<file path="config.mk">
export PLATFORM = ihp-sg13g2
export DESIGN_NAME = pc_next_unit_flat
export DESIGN_NICKNAME = d
export VERILOG_FILES = /design/src/rtl/pc_next_pkg.sv /design/src/rtl/pc_next_unit_if.sv /design/src/rtl/pc_prio_sel.sv /design/src/rtl/pc_next_unit.sv /design/src/flat_wrapper.sv
export SDC_FILE = /design/constraint.sdc
export NUM_CORES = 1
export LEC_CHECK = 0
export BUFFER_PORTS_ARGS = -buffer_cell sg13g2_buf_2
export CORE_MARGIN = 25
export CORE_UTILIZATION = 35
export DETAILED_ROUTE_END_ITERATION = 12
export SLEW_MARGIN = 20
export SYNTH_ARGS = -nofsm -noshare
export SYNTH_HDL_FRONTEND = slang
export SYNTH_HIERARCHICAL = 1
export SYNTH_SLANG_ARGS = --single-unit
export TNS_END_PERCENT = 100
</file>
<file path="constraint.sdc">
create_clock -name clk_i -period 2 [get_ports clk_i]
set_input_delay 0.2 -clock clk_i [delete_from_list [all_inputs] [get_ports clk_i]]
set_output_delay 0.2 -clock clk_i [all_outputs]
set_load 0.005 [all_outputs]
</file>
<file path="src/rtl/pc_next_pkg.sv">
// Shared types and defaults for the next-PC unit.
//   pc_state_t     : PC_RUN (no buffered redirect) / PC_HOLD (pending redirect valid)
//   DefaultPcInc   : default sequential increment
//   DefaultResetPc : default PC after reset
package pc_next_pkg;

  typedef enum logic {
    PC_RUN,
    PC_HOLD
  } pc_state_t;

  localparam int unsigned DefaultPcInc   = 4;
  localparam logic [31:0] DefaultResetPc = 32'h0000_0000;

endpackage

</file>
<file path="src/rtl/pc_next_unit_if.sv">
// Bus between the pipeline control and the next-PC unit.
//   stall           : hold PC this cycle
//   redirect_valid  : per-source redirect request, index 0 highest priority
//   redirect_target : packed targets, source i at [i*XLEN +: XLEN]
//   pc              : current PC (registered)
//   pc_plus_four    : pc + increment
//   flush           : one-cycle pulse, pc was just loaded from a redirect
//   pending         : a redirect is buffered awaiting stall release
//   misalign        : one-cycle pulse, a misaligned target was rejected
//   bad_addr        : rejected target, valid while misalign is high
// master = pipeline side, slave = next-PC unit.
interface pc_next_unit_if #(
  parameter int unsigned XLEN    = 32,
  parameter int unsigned NUM_SRC = 4
);

  logic                      stall;
  logic [NUM_SRC-1:0]        redirect_valid;
  logic [NUM_SRC*XLEN-1:0]   redirect_target;
  logic [XLEN-1:0]           pc;
  logic [XLEN-1:0]           pc_plus_four;
  logic                      flush;
  logic                      pending;
  logic                      misalign;
  logic [XLEN-1:0]           bad_addr;

  modport master (
    output stall, redirect_valid, redirect_target,
    input  pc, pc_plus_four, flush, pending, misalign, bad_addr
  );

  modport slave (
    input  stall, redirect_valid, redirect_target,
    output pc, pc_plus_four, flush, pending, misalign, bad_addr
  );

endinterface

</file>
<file path="src/rtl/pc_prio_sel.sv">
// Priority selector for redirect sources: lowest index with a valid request wins.
//   valid_i      : per-source request
//   target_i     : packed targets, source i at [i*XLEN +: XLEN]
//   sel_target_o : target of the winning source (0 when none valid)
//   live_valid_o : any source valid
//   sel_idx_o    : index of the winning source (0 when none valid)
module pc_prio_sel #(
  parameter int unsigned NUM_SRC = 4,
  parameter int unsigned XLEN    = 32,
  localparam int unsigned IdxW   = (NUM_SRC > 1) ? $clog2(NUM_SRC) : 1
) (
  input  logic [NUM_SRC-1:0]      valid_i,
  input  logic [NUM_SRC*XLEN-1:0] target_i,
  output logic [XLEN-1:0]         sel_target_o,
  output logic                    live_valid_o,
  output logic [IdxW-1:0]         sel_idx_o
);

  // Walk from the lowest priority upward so the lowest valid index is written last.
  always_comb begin
    sel_idx_o    = '0;
    sel_target_o = '0;
    for (int i = NUM_SRC - 1; i >= 0; i--) begin
      if (valid_i[i]) begin
        sel_idx_o    = IdxW'(i);
        sel_target_o = target_i[i*XLEN +: XLEN];
      end
    end
  end

  assign live_valid_o = |valid_i;

endmodule

</file>
<file path="src/rtl/pc_next_unit.sv">
// Next-PC unit: owns the PC register, handles stalls, prioritised redirects,
// a pending-redirect buffer that carries a redirect across stall cycles, and
// a registered one-cycle flush pulse toward fetch/decode.
//   clk_i  : clock, all state updates on the rising edge
//   rst_i  : synchronous active-high reset
//   bus_io : pc_next_unit_if slave (stall/redirect in, pc/flush/pending/misalign out)
// Optional: define PC_MISALIGN_CHK_EN to reject targets with bits [1:0] != 0
// at load time (PC <- TRAP_VEC, misalign/bad_addr pulse). Without it,
// misalign and bad_addr stay 0 and TRAP_VEC has no effect.
module pc_next_unit
  import pc_next_pkg::*;
#(
  parameter int unsigned     XLEN     = 32,
  parameter int unsigned     NUM_SRC  = 4,
  parameter logic [XLEN-1:0] RESET_PC = XLEN'(DefaultResetPc),
  parameter int unsigned     PC_INC   = DefaultPcInc,
  parameter logic [XLEN-1:0] TRAP_VEC = '0
) (
  input logic            clk_i,
  input logic            rst_i,
  pc_next_unit_if.slave  bus_io
);

  localparam int unsigned IdxW = (NUM_SRC > 1) ? $clog2(NUM_SRC) : 1;

  pc_state_t       state_q;
  logic [XLEN-1:0] pc_q;
  logic [XLEN-1:0] pend_q;
  logic            flush_q;
  logic            misalign_q;
  logic [XLEN-1:0] bad_addr_q;

  logic [XLEN-1:0] sel_target;
  logic            live_valid;
  logic [IdxW-1:0] sel_idx;

  logic            load_en;
  logic [XLEN-1:0] load_target;
  logic            load_bad;
  logic [XLEN-1:0] pc_plus_inc;

  pc_prio_sel #(
    .NUM_SRC (NUM_SRC),
    .XLEN    (XLEN)
  ) u_prio_sel (
    .valid_i      (bus_io.redirect_valid),
    .target_i     (bus_io.redirect_target),
    .sel_target_o (sel_target),
    .live_valid_o (live_valid),
    .sel_idx_o    (sel_idx)
  );

  // Only the target matters here; the index is kept for debug visibility.
  logic unused_sel_idx;
  assign unused_sel_idx = ^sel_idx;

  assign pc_plus_inc = pc_q + XLEN'(PC_INC);

  // A redirect loads PC on any non-stalled cycle with a live request or a
  // buffered one; a live request on the release cycle beats the buffer.
  assign load_en     = !bus_io.stall && (live_valid || (state_q == PC_HOLD));
  assign load_target = live_valid ? sel_target : pend_q;

`ifdef PC_MISALIGN_CHK_EN
  assign load_bad = |load_target[1:0];
`else
  assign load_bad = 1'b0;
`endif

  always_ff @(posedge clk_i) begin
    if (rst_i) begin
      state_q    <= PC_RUN;
      pc_q       <= RESET_PC;
      pend_q     <= '0;
      flush_q    <= 1'b0;
      misalign_q <= 1'b0;
      bad_addr_q <= '0;
    end else begin
      flush_q    <= load_en;
      misalign_q <= load_en && load_bad;
      bad_addr_q <= (load_en && load_bad) ? load_target : '0;

      case (state_q)
        PC_RUN: begin
          if (bus_io.stall) begin
            if (live_valid) begin
              pend_q  <= sel_target;
              state_q <= PC_HOLD;
            end
          end else if (!live_valid) begin
            pc_q <= pc_plus_inc;
          end
        end
        PC_HOLD: begin
          if (bus_io.stall) begin
            // Newest redirect wins while still stalled.
            if (live_valid) begin
              pend_q <= sel_target;
            end
          end else begin
            pend_q  <= '0;
            state_q <= PC_RUN;
          end
        end
      endcase

      if (load_en) begin
        pc_q <= load_bad ? TRAP_VEC : load_target;
      end
    end
  end

  assign bus_io.pc           = pc_q;
  assign bus_io.pc_plus_four = pc_plus_inc;
  assign bus_io.flush        = flush_q;
  assign bus_io.pending      = (state_q == PC_HOLD);
  assign bus_io.misalign     = misalign_q;
  assign bus_io.bad_addr     = bad_addr_q;

endmodule

</file>
<file path="src/flat_wrapper.sv">
// flat-port wrapper written by rule: the top's interface ports become plain ports
module pc_next_unit_flat import pc_next_pkg::*;
#(
  parameter int unsigned     XLEN     = 32,
  parameter int unsigned     NUM_SRC  = 4,
  parameter logic [XLEN-1:0] RESET_PC = XLEN'(DefaultResetPc),
  parameter int unsigned     PC_INC   = DefaultPcInc,
  parameter logic [XLEN-1:0] TRAP_VEC = '0
)
  (clk_i, rst_i, bus_io_stall, bus_io_redirect_valid, bus_io_redirect_target, bus_io_pc, bus_io_pc_plus_four, bus_io_flush, bus_io_pending, bus_io_misalign, bus_io_bad_addr);
  pc_next_unit_if #(.XLEN(XLEN), .NUM_SRC(NUM_SRC)) bus_io_i ();
  input logic clk_i;
  input logic rst_i;
  input wire logic [$bits(bus_io_i.stall)-1:0] bus_io_stall;
  input wire logic [$bits(bus_io_i.redirect_valid)-1:0] bus_io_redirect_valid;
  input wire logic [$bits(bus_io_i.redirect_target)-1:0] bus_io_redirect_target;
  output wire logic [$bits(bus_io_i.pc)-1:0] bus_io_pc;
  output wire logic [$bits(bus_io_i.pc_plus_four)-1:0] bus_io_pc_plus_four;
  output wire logic [$bits(bus_io_i.flush)-1:0] bus_io_flush;
  output wire logic [$bits(bus_io_i.pending)-1:0] bus_io_pending;
  output wire logic [$bits(bus_io_i.misalign)-1:0] bus_io_misalign;
  output wire logic [$bits(bus_io_i.bad_addr)-1:0] bus_io_bad_addr;
  assign bus_io_i.stall = bus_io_stall;
  assign bus_io_i.redirect_valid = bus_io_redirect_valid;
  assign bus_io_i.redirect_target = bus_io_redirect_target;
  assign bus_io_pc = bus_io_i.pc;
  assign bus_io_pc_plus_four = bus_io_i.pc_plus_four;
  assign bus_io_flush = bus_io_i.flush;
  assign bus_io_pending = bus_io_i.pending;
  assign bus_io_misalign = bus_io_i.misalign;
  assign bus_io_bad_addr = bus_io_i.bad_addr;
  pc_next_unit #(.XLEN(XLEN), .NUM_SRC(NUM_SRC), .RESET_PC(RESET_PC), .PC_INC(PC_INC), .TRAP_VEC(TRAP_VEC)) u_core (.clk_i(clk_i), .rst_i(rst_i), .bus_io(bus_io_i));
endmodule
</file>
# After elaboration in Yosys (flattened, before gate mapping)
# Index checks and enable logic that the tools add are counted.
dict set report op_classes {
  add_sub_neg 1
  n_eq_ne 4
  n_mux 16
  bitwise_logic 1
  n_reduce_logical 5
}
# cell count
set ops {}
lappend ops {{32-bit 2-to-1 mux} 11}
lappend ops {{32-bit one-hot mux with 2 select lines} 1}
lappend ops {{32-bit by 3-bit adder with 32-bit output (second input constant)} 1}
lappend ops {{2-bit != test (second input constant)} 3}
lappend ops {{4-bit OR reduction} 1}
lappend ops {{1-bit 2-to-1 mux} 3}
lappend ops {{3-bit AND reduction} 1}
lappend ops {{2-bit by 1-bit != test with 1-bit output (second input constant)} 1}
lappend ops {{1-bit one-hot mux with 2 select lines} 1}
lappend ops {{1-bit logical AND} 1}
lappend ops {{1-bit zero test} 1}
lappend ops {{1-bit logical OR} 1}
lappend ops {{1-bit NOT} 1}
dict set report word_totals {
  ff_bits 66
  in_bits 135
  out_inout_bits 99
  elab_cells 31
}

# Depth between registers and ports, before layout
# Gate-level depths: netlist of run 1.
dict set report depth {
  depth_word 7
  ltp_mapped 12
  ltp_nobuf 8
}

# Hierarchy
# Netlist of run 1, hierarchy kept.
# mod instances cells_each area_per_inst_um2 seq_area_each_um2
set by_module_without_submodules {}
lappend by_module_without_submodules {pc_next_unit 1 558 8108.9 3233.3}
lappend by_module_without_submodules {pc_prio_sel 1 155 1666.2 0.0}

# Worst setup path before layout of run 1
# No wires, ideal clock.
dict set report synth_timing {
  path_kind {input to register}
  start {input port bus_io_redirect_valid[2]}
  end {register u_core.pc_q[30] (netlist: u_core/bus_io.pc[30])}
  setup_ps 124
  arrival_ps 1317
  required_ps 1876
  path_slack_ps 559
  cell_stages 12
  path_buffers 6
  path_cell_list {buf_8 > buf_1 > nor2_1 > nand2_1 > buf_1 > or2_1 > buf_1 > buf_2 > buf_1 > a22oi_1 > nand2_1 > a21oi_1}
}
dict set report synth_between {
  elab_chain_len 5
  elab_cells_between_ends 12
  cone_classes {3 x eq/ne; 5 x mux; 4 x reduce/logical}
}
# element line
set synth_rtl {}
lappend synth_rtl {{start, declared} flat_wrapper.sv:15} ;# input wire logic [$bits(bus_io_i.redirect_valid)-1:0] bus_io_redirect_valid;
lappend synth_rtl {{4-bit OR reduction (*)} pc_prio_sel.sv:31} ;# assign live_valid_o = |valid_i;
lappend synth_rtl {{via u_core.live_valid} pc_next_unit.sv:34} ;# logic live_valid;
lappend synth_rtl {{1-bit logical OR} pc_next_unit.sv:61} ;# assign load_en = !bus_io.stall && (live_valid || (state_q == PC_HOLD));
lappend synth_rtl {{1-bit logical AND} pc_next_unit.sv:61}
lappend synth_rtl {{2-bit != test (no line) or 2-bit by 1-bit != test with 1-bit output (tied branches)} --}
lappend synth_rtl {{3-bit AND reduction (no line)} --}
lappend synth_rtl {{end signal, assigned} pc_next_unit.sv:91} ;# pc_q <= pc_plus_inc;
lappend synth_rtl {{end signal, assigned} pc_next_unit.sv:108} ;# pc_q <= load_bad ? TRAP_VEC : load_target;
lappend synth_rtl {{end, declared} pc_next_unit.sv:27} ;# logic [XLEN-1:0] pc_q;
# Mark *: on every way through the listed nets, which the timed path passes. The rest lies on a longest branch.
# A chain may end at the register's enable or synchronous reset.

# Worst setup path after layout of run 1
dict set report layout_timing {
  start {register u_core.pc_q[14] (netlist: u_core/bus_io.pc[14])}
  end {output port bus_io_pc_plus_four[25]}
}
dict set report layout_between {
  elab_chain_len 1
}
# element line
set layout_rtl {}
lappend layout_rtl {{32-bit by 3-bit adder with 32-bit output} pc_next_unit.sv:57} ;# assign pc_plus_inc = pc_q + XLEN'(PC_INC);
lappend layout_rtl {{end, declared} flat_wrapper.sv:18} ;# output wire logic [$bits(bus_io_i.pc_plus_four)-1:0] bus_io_pc_plus_four;
# No other way between the ends.

==> impl_results.md, run 1 <==
* Vias in the first global route at 5900
* Final hold vios at 0
* Final Skew at 0.00420 ns
* Clk root buf: buf_8
* Routed Antenna Nets at 0
* Drt total wl at 28800 um
* Critical Path Fanout Max at 8
* Status: complete, but fails checks
* Period utilization at 93.0%
* Layout net count at 1127
* Yosys warnings at 5
* Slew @ Worst Pin at 0.483 ns
* Maximum number of pins on one net before global-route repair at 17
* CP Launch Type: flop
* DPL Wire Length at 24300 um
* DR vias/cell at 5.61
* GR Overflow Total at 0
* Fmax at 538 MHz
* Slew headroom at 80.7%
* I/O pin total at 234
* Tapcell Cnt at 0
* CTS Sinks at 66
* Final max-slew violation count at 0
* Setup TNS at 0 ns
* DIE HEIGHT at 217 um
* RSZ-0062 raised after global routing: false
* Final setup fails at 0
* Switch share at 20.5%
* Bufs on Longest Clock Path at 2
* Num CTS Buffers at 17
* Crit. End Element: output pin
* N_diodes at 0
* H-tree depth at 4
* CP required at 1.80 ns
* Failing checks: max-fanout violations
* Layout cell share with drive strength beyond 1 at 23.0%
* Layout Cell Area excl Fill at 12400 um^2
* Vias at 5637
* Internal power at 0.00339 W
* Rows at 43
* Gate power share at 13.3%
* Crit path time final at 1.86 ns
* DRC violations left at 0
* Global-route wire length before repair at 41900 um
* Max-fanout violation count at 1
* Pwr dens at 343 nW/um^2
* Initial DRC count at 327
* Design Power at 0.00426 W
* Flop2flop setup slack at 0.43 ns
* Clock network power share at 40.5%
* Post-synthesis average cell area at 13.7 um^2
* Overall global routing resource usage at 7.94%
* Fin util at 46.0%
* Mapped cell area at 9750 um^2
* Core Footprint at 27000 um^2
* Area grow syn2layout at 27.4%
* Port buffer count at 200
* Placer congestion estimate at 0.594
* CP arrival at 1.66 ns
* Die W at 217 um
* CTS Hold Bufs at 0
* Net switching power at 0.000874 W
* Reg clk slew, reported paths at 0.03 ns
* Wire per inst at 28.7 um
* Die area at 47100 um^2
* Hold WC Path Type: primary input to flop
* Worst skew pair latency at 0.29 ns
* Cell count after synthesis at 710
* First drt pass iteration count at 5
* Post-DP Area at 11500 um^2
* Initial antenna violation count at 0
* Crit path kind: flop to output pin
* Max-cap violations at 0
* Leak at 970 nW
* CTS tree: built
* Initial core utilization at 36.1%
* VDD IR-drop max at 6960 uV
* Seq pwr share at 46.2%
[area by class of cell]
cell class                 count  area [um^2]
inverter                      45          247
timing repair buffer         279         2420
clock buffer                  17          749
tie                           99          719
multi-input combinational    484         4980
fill                        1709        14600
clock inverter                14         76.2
sequential                    66         3230
[per-stage QoR]
step / worst slack, ns / instances / hold slack [ns]
floorplan: 0.572 / 807 / 0.276
global placement: 0.364 / 964 / 0.287
detailed placement: 0.351 / 964 / 0.290
CTS: 0.0964 / 995 / 0.141
global route: 0.00107 / 1004 / 0.154
finish: 0.141 / 1004 / 0.161
[worst paths after layout]
path                        start                      end  depth (start not counted)
max          u_core/bus_io.pc[14]  bus_io_pc_plus_four[25]                          5
min                  bus_io_stall     u_core/bus_io.pc[18]                          3
max reg2reg   u_core/bus_io.pc[2]     u_core/bus_io.pc[29]                          6
min reg2reg     u_core/pend_q[18]        u_core/pend_q[18]                          2
[power by group through the flow]
stage | Clock [W] | Sequential, W | Combinational (W)
detailed placement | 0 | 0.00198 | 0.000564
floorplan | 0 | 0.00196 | 0.000378
finish | 0.00172 | 0.00197 | 0.000568
global placement | 0 | 0.00198 | 0.000558
global route | 0.00181 | 0.00198 | 0.000637
CTS | 0.00175 | 0.00197 | 0.000567
[registers in the layout, summed over array words and instances, names as in the netlist]
signal / cells
u_core/bus_io.flush: 1
u_core/bus_io.pc: 32
u_core/pend_q: 32
u_core/bus_io.pending: 1
[worst max-delay path, stage by stage (launching register included)]
cell and delay (ns):
dfrbpq_1 0.27, and3_1 0.22, and4_1 0.29, nand4_1 0.33
xnor2_1 0.16, buf_2 0.09
[what timing repair did]
action	in CTS	in global routing
endpoints found under the hold margin	0	0
gates resized for setup	0	0
setup buffers	0	9
endpoints found under the setup margin	0	11
[metal layers]
metal | track usage (%) | share of wire (%) | wire (um) | up-vias
Metal3 | 14.5 | 51 | 14800 | 115
Metal1 | - | - | - | 2954
Metal5 | 0 | 0.014 | 4 | -
Metal4 | 0.0736 | 2.5 | 713 | 2
Metal2 | 17.4 | 46 | 13300 | 2566
[cells in the final DEF (no fill, tap or decap), types with 7 or more instances in the layout]
cell / n
nor4_1: 10
tiehi: 66
mux2_1: 22
xor2_1: 11
buf_1: 72
a21oi_1: 72
nand3_1: 14
dfrbpq_1: 66
nor2_1: 38
and2_1: 16
xnor2_1: 18
nor3_1: 10
a22oi_1: 72
nand4_1: 14
nand2_1: 34
o21ai_1: 60
inv_1: 58
nor2b_1: 10
buf_16: 16
and3_1: 10
buf_2: 205
a21o_1: 8
nand3b_1: 7
tielo: 33
nand2b_1: 37
Power figures use the tool's default switching activity.
==> run 2, diff against run 1 <==
- BUFFER_PORTS_ARGS: -buffer_cell sg13g2_buf_2 -> -buffer_cell sg13g2_buf_4
- CAP_MARGIN: unset -> 20
==> run 2 against run 1 <==
  * The flow still finishes with violations (max-fanout violations)
  * First-iteration DRC count rose by 0.31%
  * Global-route usage grew 0.21 points
  * Register-to-register slack improved by 0.08 ns
  * Sequential share of layout area fell by 2.0 points
  * Flip-flop and latch count stayed put
  * Critical endpoint unchanged
  * Largest cell class unchanged
  * Largest power group unchanged
==> impl_results.md, run 2 (synthesis gave the netlist of run 1 again) <==
* Hold path cells at 2 (was 3)
* DPL Wire Length at 24800 um (was 24300 um)
* Die area at 47100 um^2 (unchanged)
* VDD IR-drop max at 5310 uV (was 6960 uV)
* Setup TNS at 0 ns (unchanged)
* Bufs on Longest Clock Path at 2 (unchanged)
* RSZ-0062 raised after global routing: false (unchanged)
* Clk root buf: buf_8 (unchanged)
* Period utilization at 92.2% (was 93.0%)
* Num CTS Buffers at 17 (unchanged)
* Metal3 WL at 15100 um (was 14800 um)
* Failing checks: max-fanout violations (unchanged)
* Worst slack, placed at 0.371 ns (was 0.351 ns)
* DRC violations left at 0 (unchanged)
* CTS tree: built (unchanged)
* Max-fanout violation count at 1 (unchanged)
* WHS at 0.0644 ns (was 0.161 ns)
* Crit path kind: flop to output pin (unchanged)
* Final Worst Setup Slack at 0.157 ns (was 0.141 ns)
* Most common cell after layout, fill and taps aside: buf_4 (was buf_2)
* Slew headroom at 79.1% (was 80.7%)
* Post-DP Area at 12600 um^2 (was 11500 um^2)
* Final setup fails at 0 (unchanged)
* Tapcell Cnt at 0 (unchanged)
* Core Footprint at 27000 um^2 (unchanged)
* GR Overflow Total at 0 (unchanged)
* Initial antenna violation count at 0 (unchanged)
* Port buffer count at 200 (unchanged)
* Pwr dens at 324 nW/um^2 (was 343 nW/um^2)
* Placer congestion estimate at 0.598 (was 0.594)
* Rows at 43 (unchanged)
* DIE HEIGHT at 217 um (unchanged)
* Fin util at 49.9% (was 46.0%)
* Max-cap violations at 0 (unchanged)
* Final Skew at 0.00505 ns (was 0.00420 ns)
* Leak at 928 nW (was 970 nW)
* Origin of the critical flop-to-flop path: u_core/bus_io.pc[15] (was u_core/bus_io.pc[2])
* Layout cell share with drive strength beyond 1 at 22.8% (was 23.0%)
* CP Launch Point: u_core/bus_io.pc[15] (was u_core/bus_io.pc[14])
* Status: complete, but fails checks (unchanged)
* Worst skew pair latency at 0.30 ns (was 0.29 ns)
* I/O pin total at 234 (unchanged)
* Drt total wl at 29100 um (was 28800 um)
* Global-route wire length before repair at 43000 um (was 41900 um)
* Overall global routing resource usage at 8.14% (was 7.94%)
* R2R depth at 5 (was 6)
* H-tree depth at 4 (unchanged)
* Slew @ Worst Pin at 0.524 ns (was 0.483 ns)
* Area grow syn2layout at 38.2% (was 27.4%)
* CTS Hold Bufs at 0 (unchanged)
* CP required at 1.80 ns (about the same)
* CTS Sinks at 66 (unchanged)
* Vias in the first global route at 5960 (was 5900)
* Hold WC Path Type: primary input to flop (unchanged)
* Crit. End Element: output pin (unchanged)
* Post-CTS sizing at 0 (unchanged)
* Crit-path cells: and3_1 > and4_1 > nand4_1 > xnor2_1 > buf_4 (was and3_1 > and4_1 > nand4_1 > xnor2_1 > buf_2)
* Layout net count at 1125 (was 1127)
* Initial DRC count at 328 (was 327)
* CP peak stage delay at 0.29 ns (was 0.33 ns)
* Critical Path Fanout Max at 8 (unchanged)
* Maximum number of pins on one net before global-route repair at 17 (unchanged)
* Wire per inst at 29.0 um (was 28.7 um)
* CP Launch Type: flop (unchanged)
* Crit path time final at 1.84 ns (was 1.86 ns)
* Reg clk slew, reported paths at 0.03 ns (about the same)
* First drt pass iteration count at 4 (was 5)
* Most frequent cells in the layout: buf_4, buf_1, a22oi_1, a21oi_1 (was buf_2, buf_1, a22oi_1, a21oi_1)
* Slowest cell on the critical path: and4_1 (was nand4_1)
* CP Depth at 5 (unchanged)
* Fmax at 542 MHz (was 538 MHz)
* Vias at 5587 (was 5637)
* Routed Antenna Nets at 0 (unchanged)
* Initial core utilization at 36.1% (unchanged)
* Layout Cell Area excl Fill at 13500 um^2 (was 12400 um^2)
* Hold Crit Start: rst_i (was bus_io_stall)
* Final max-slew violation count at 0 (unchanged)
* DR vias/cell at 5.58 (was 5.61)
* Die W at 217 um (unchanged)
* CP arrival at 1.64 ns (was 1.66 ns)
* Final hold vios at 0 (unchanged)
* N_diodes at 0 (unchanged)
* Family with the most delay on the worst path: simple AND/OR/NAND/NOR gates (unchanged)
* Metal2 Wirelength at 13400 um (was 13300 um)
* Routed wl Metal4 at 622 um (was 713 um)
* Max Used Layer: Metal4 (was Metal5)
* Number of buffers and inverters on the critical path at 1 (unchanged)
## run 2: cell count changes in the layout (fill, tap and decap cells not counted), sizes merged
| cell | change |
|---|---|
| buf | -2 |
## run 2: stage by stage
| step | power (W) | cells |
|---|---|---|
| floorplan | 0.00233 | 807 |
| global placement | 0.00264 | 965 |
| detailed placement | 0.00265 | 965 |
| CTS | 0.00439 | 996 |
| global route | 0.00453 | 1002 |
| finish | 0.00436 | 1002 |
## run 2: area by class of cell
cell class,instances,area [um^2]
clock inverters,14,76.2
clock buffers,17,749
inverters,45,247
flip-flops and latches,66,3230
repair buffers,277,3470
tie cells,99,719
fillers,1662,13500
multi-input cells,484,4980
## run 2: worst paths after layout
kind	endpoint	slack, ns
setup reg to reg	u_core/bus_io.pc[23]	0.51
hold reg to reg	u_core/pend_q[29]	0.30
hold / removal	u_core/bus_io.pc[0]	0.06
setup / recovery	bus_io_pc_plus_four[25]	0.16
## run 2: layer usage
| metal | GRT usage [%] | vias to the layer above |
|---|---|---|
| Metal4 | 0 | 0 |
| Metal2 | 17.8 | 2535 |
| Metal3 | 15.0 | 98 |
| Metal1 | - | 2954 |
| Metal5 | 0 | - |
## run 2: worst register-to-register path, stage by stage (launching register included)
cell	delay (ns)
dfrbpq_1	0.27
and3_1	0.22
and4_1	0.29
nand4_1	0.26
mux2_1	0.21
a21o_1	0.12
## run 2: what timing repair did
item,CTS,global route
hold endpoints to repair,0,0
setup buffers,0,6
endpoints found under the setup margin,0,9
## run 2: power by group
part           switching, W  internal [W]
combinational      0.000300      0.000365
sequential        0.0000666       0.00190
clock              0.000509       0.00122
==> run 3, diff against run 2 <==
- CTS_BUF_LIST: unset -> sg13g2_buf_4
==> run 3 against run 2 <==
  * The run still ends with max-fanout violations unresolved
  * Register-to-register slack about the same
  * Critical path depth unchanged
  * Cell count stayed put
  * Sequential share of layout area rose by 0.92 points
  * Non-clock buffer count unchanged
==> impl_results.md, run 3 (synthesis gave the netlist of run 1 again) <==
* Status: complete, but fails checks (unchanged)
* Failing checks: max-fanout violations (unchanged)
* Max-cap violations at 0 (unchanged)
* Final hold vios at 0 (unchanged)
* Area grow syn2layout at 33.1% (was 38.2%)
* Initial core utilization at 36.1% (unchanged)
* GR Overflow Total at 0 (unchanged)
* CP arrival at 1.67 ns (was 1.64 ns)
* H-tree depth at 4 (unchanged)
* DIE HEIGHT at 217 um (unchanged)
* First drt pass iteration count at 4 (unchanged)
* Worst slack, placed at 0.371 ns (unchanged)
* DPL Wire Length at 24800 um (unchanged)
* Most common cell after layout, fill and taps aside: buf_4 (unchanged)
* Die area at 47100 um^2 (unchanged)
* Clk root buf: buf_4 (was buf_8)
* CP Launch Type: flop (unchanged)
* Num CTS Buffers at 17 (unchanged)
* FF-to-FF End: u_core/bus_io.pc[23] (unchanged)
* DR vias/cell at 5.54 (was 5.58)
* Leak at 939 nW (was 928 nW)
* Final Worst Setup Slack at 0.128 ns (was 0.157 ns)
* Hold Crit Start: rst_i (unchanged)
* Flop2flop setup slack at 0.50 ns (was 0.51 ns)
* CTS Sinks at 66 (unchanged)
* Tapcell Cnt at 0 (unchanged)
* CTS Hold Bufs at 0 (unchanged)
* Core Footprint at 27000 um^2 (unchanged)
* Die W at 217 um (unchanged)
* Vias in the first global route at 5943 (was 5960)
* Crit path time final at 1.87 ns (was 1.84 ns)
* Period utilization at 93.6% (was 92.2%)
* DRC violations left at 0 (unchanged)
* CTS tree: built (unchanged)
* Crit path kind: flop to output pin (unchanged)
* Initial antenna violation count at 0 (unchanged)
* Crit. End Element: output pin (unchanged)
* Maximum number of pins on one net before global-route repair at 17 (unchanged)
* Final setup fails at 0 (unchanged)
* Layout cell share with drive strength beyond 1 at 22.9% (was 22.8%)
* Max-fanout violation count at 1 (unchanged)
* CP required at 1.80 ns (about the same)
* Fmax at 534 MHz (was 542 MHz)
* R2R depth at 5 (unchanged)
* Final Skew at 0.00548 ns (was 0.00505 ns)
* Most frequent cells in the layout: buf_4, buf_1, a22oi_1, a21oi_1 (unchanged)
* I/O pin total at 234 (unchanged)
* RSZ-0062 raised after global routing: false (unchanged)
* WHS Endpoint: u_core/bus_io.pc[0] (unchanged)
* Layout net count at 1125 (unchanged)
* Initial DRC count at 235 (was 328)
* Origin of the critical flop-to-flop path: u_core/bus_io.pc[14] (was u_core/bus_io.pc[15])
* Metal2 Wirelength at 13300 um (was 13400 um)
* Rows at 43 (unchanged)
* Max Used Layer: Metal4 (unchanged)
* Slew headroom at 78.5% (was 79.1%)
* Critical Path Fanout Max at 8 (unchanged)
* Global-route wire length before repair at 42800 um (was 43000 um)
* Hold WC Path Type: primary input to flop (unchanged)
* Routed wl Metal4 at 522 um (was 622 um)
* Routed Antenna Nets at 0 (unchanged)
* Vias at 5555 (was 5587)
* Hold path cells at 2 (unchanged)
* Drt total wl at 29000 um (was 29100 um)
* Final max-slew violation count at 0 (unchanged)
* Placer congestion estimate at 0.598 (unchanged)
* Slew @ Worst Pin at 0.539 ns (was 0.524 ns)
* Reg clk slew, reported paths at 0.05 ns (was 0.03 ns)
* Metal3 WL at 15200 um (was 15100 um)
* VDD IR-drop max at 5040 uV (was 5310 uV)
* Setup TNS at 0 ns (unchanged)
* Wire per inst at 29.0 um (about the same)
* Pwr dens at 255 nW/um^2 (was 324 nW/um^2)
* Bufs on Longest Clock Path at 2 (unchanged)
* Port buffer count at 200 (unchanged)
* Overall global routing resource usage at 8.13% (was 8.14%)
* N_diodes at 0 (unchanged)
* Worst skew pair latency at 0.30 ns (about the same)
[run 3: changes by cell type in the layout (fill, tap and decap cells not counted)]
| cell | change |
|---|---|
| buf_4 | +17 |
| buf_16 | -16 |
| nor2_1 | -1 |
| buf_8 | -1 |
| nor2_2 | +1 |
[run 3: worst max-delay path by stage]
| stage | start | endpoint | slack (ns) | depth (start not counted) |
|---|---|---|---|---|
| global route | u_core/bus_io.pc[3] | bus_io_pc_plus_four[11] | 0.01 | 4 |
| floorplan | bus_io_redirect_valid[0] | u_core/bus_io.pc[30] | 0.57 | 12 |
| finish | u_core/bus_io.pc[14] | bus_io_pc_plus_four[25] | 0.13 | 5 |
| detailed placement | u_core/bus_io.pc[3] | bus_io_pc_plus_four[19] | 0.37 | 6 |
| global placement | u_core/bus_io.pc[14] | bus_io_pc_plus_four[22] | 0.43 | 6 |
| CTS | u_core/bus_io.pc[3] | bus_io_pc_plus_four[19] | 0.04 | 6 |
[run 3: what timing repair did]
item                       4_1_cts  5_1_grt
gates resized for setup          0        1
setup endpoints to repair        0       12
setup buffers                    0        6
[run 3: area by class of cell]
| class | instances | area [um^2] |
|---|---|---|
| Clock inverter | 14 | 76.2 |
| Clock buffer | 17 | 247 |
| Fill cell | 1713 | 14000 |
| Sequential cell | 66 | 3230 |
| Inverter | 45 | 247 |
| Timing Repair Buffer | 277 | 3470 |
| Multi-Input combinational cell | 484 | 4980 |
| Tie cell | 99 | 719 |
[run 3: critical path, cell delays in order (launching register included)]
cell and delay (ns):
dfrbpq_1 0.28, and3_1 0.22, and4_1 0.30, nand4_1 0.29
xnor2_1 0.16, buf_4 0.13
[run 3: metrics by stage]
stage / cell area, um^2 / power (W) / util, % / instances / hold slack, ns
floorplan: 10500 / 0.00233 / - / 807 / 0.276
global placement: 12600 / 0.00264 / 46.7 / 965 / 0.285
detailed placement: 12600 / 0.00265 / 46.7 / 965 / 0.293
CTS: 12900 / 0.00333 / 47.9 / 996 / 0.0483
global route: 13000 / 0.00347 / 48.1 / 1002 / 0.0278
finish: 13000 / 0.00331 / 48.1 / 1002 / 0.0623
[run 3: layer usage]
metal   vias up  global-route usage, %
Metal1     2952                      -
Metal5        -                      0
Metal3       87                   15.2
Metal4        0                      0
Metal2     2516                   17.5
[run 3: report_power, final]
group | switching [W] | internal (W) | total (W)
Clock | 0.000355 | 0.000330 | 0.000686
Combinational | 0.000298 | 0.000365 | 0.000664
Sequential | 0.0000660 | 0.00190 | 0.00196
Total | 0.000719 | 0.00259 | 0.00331
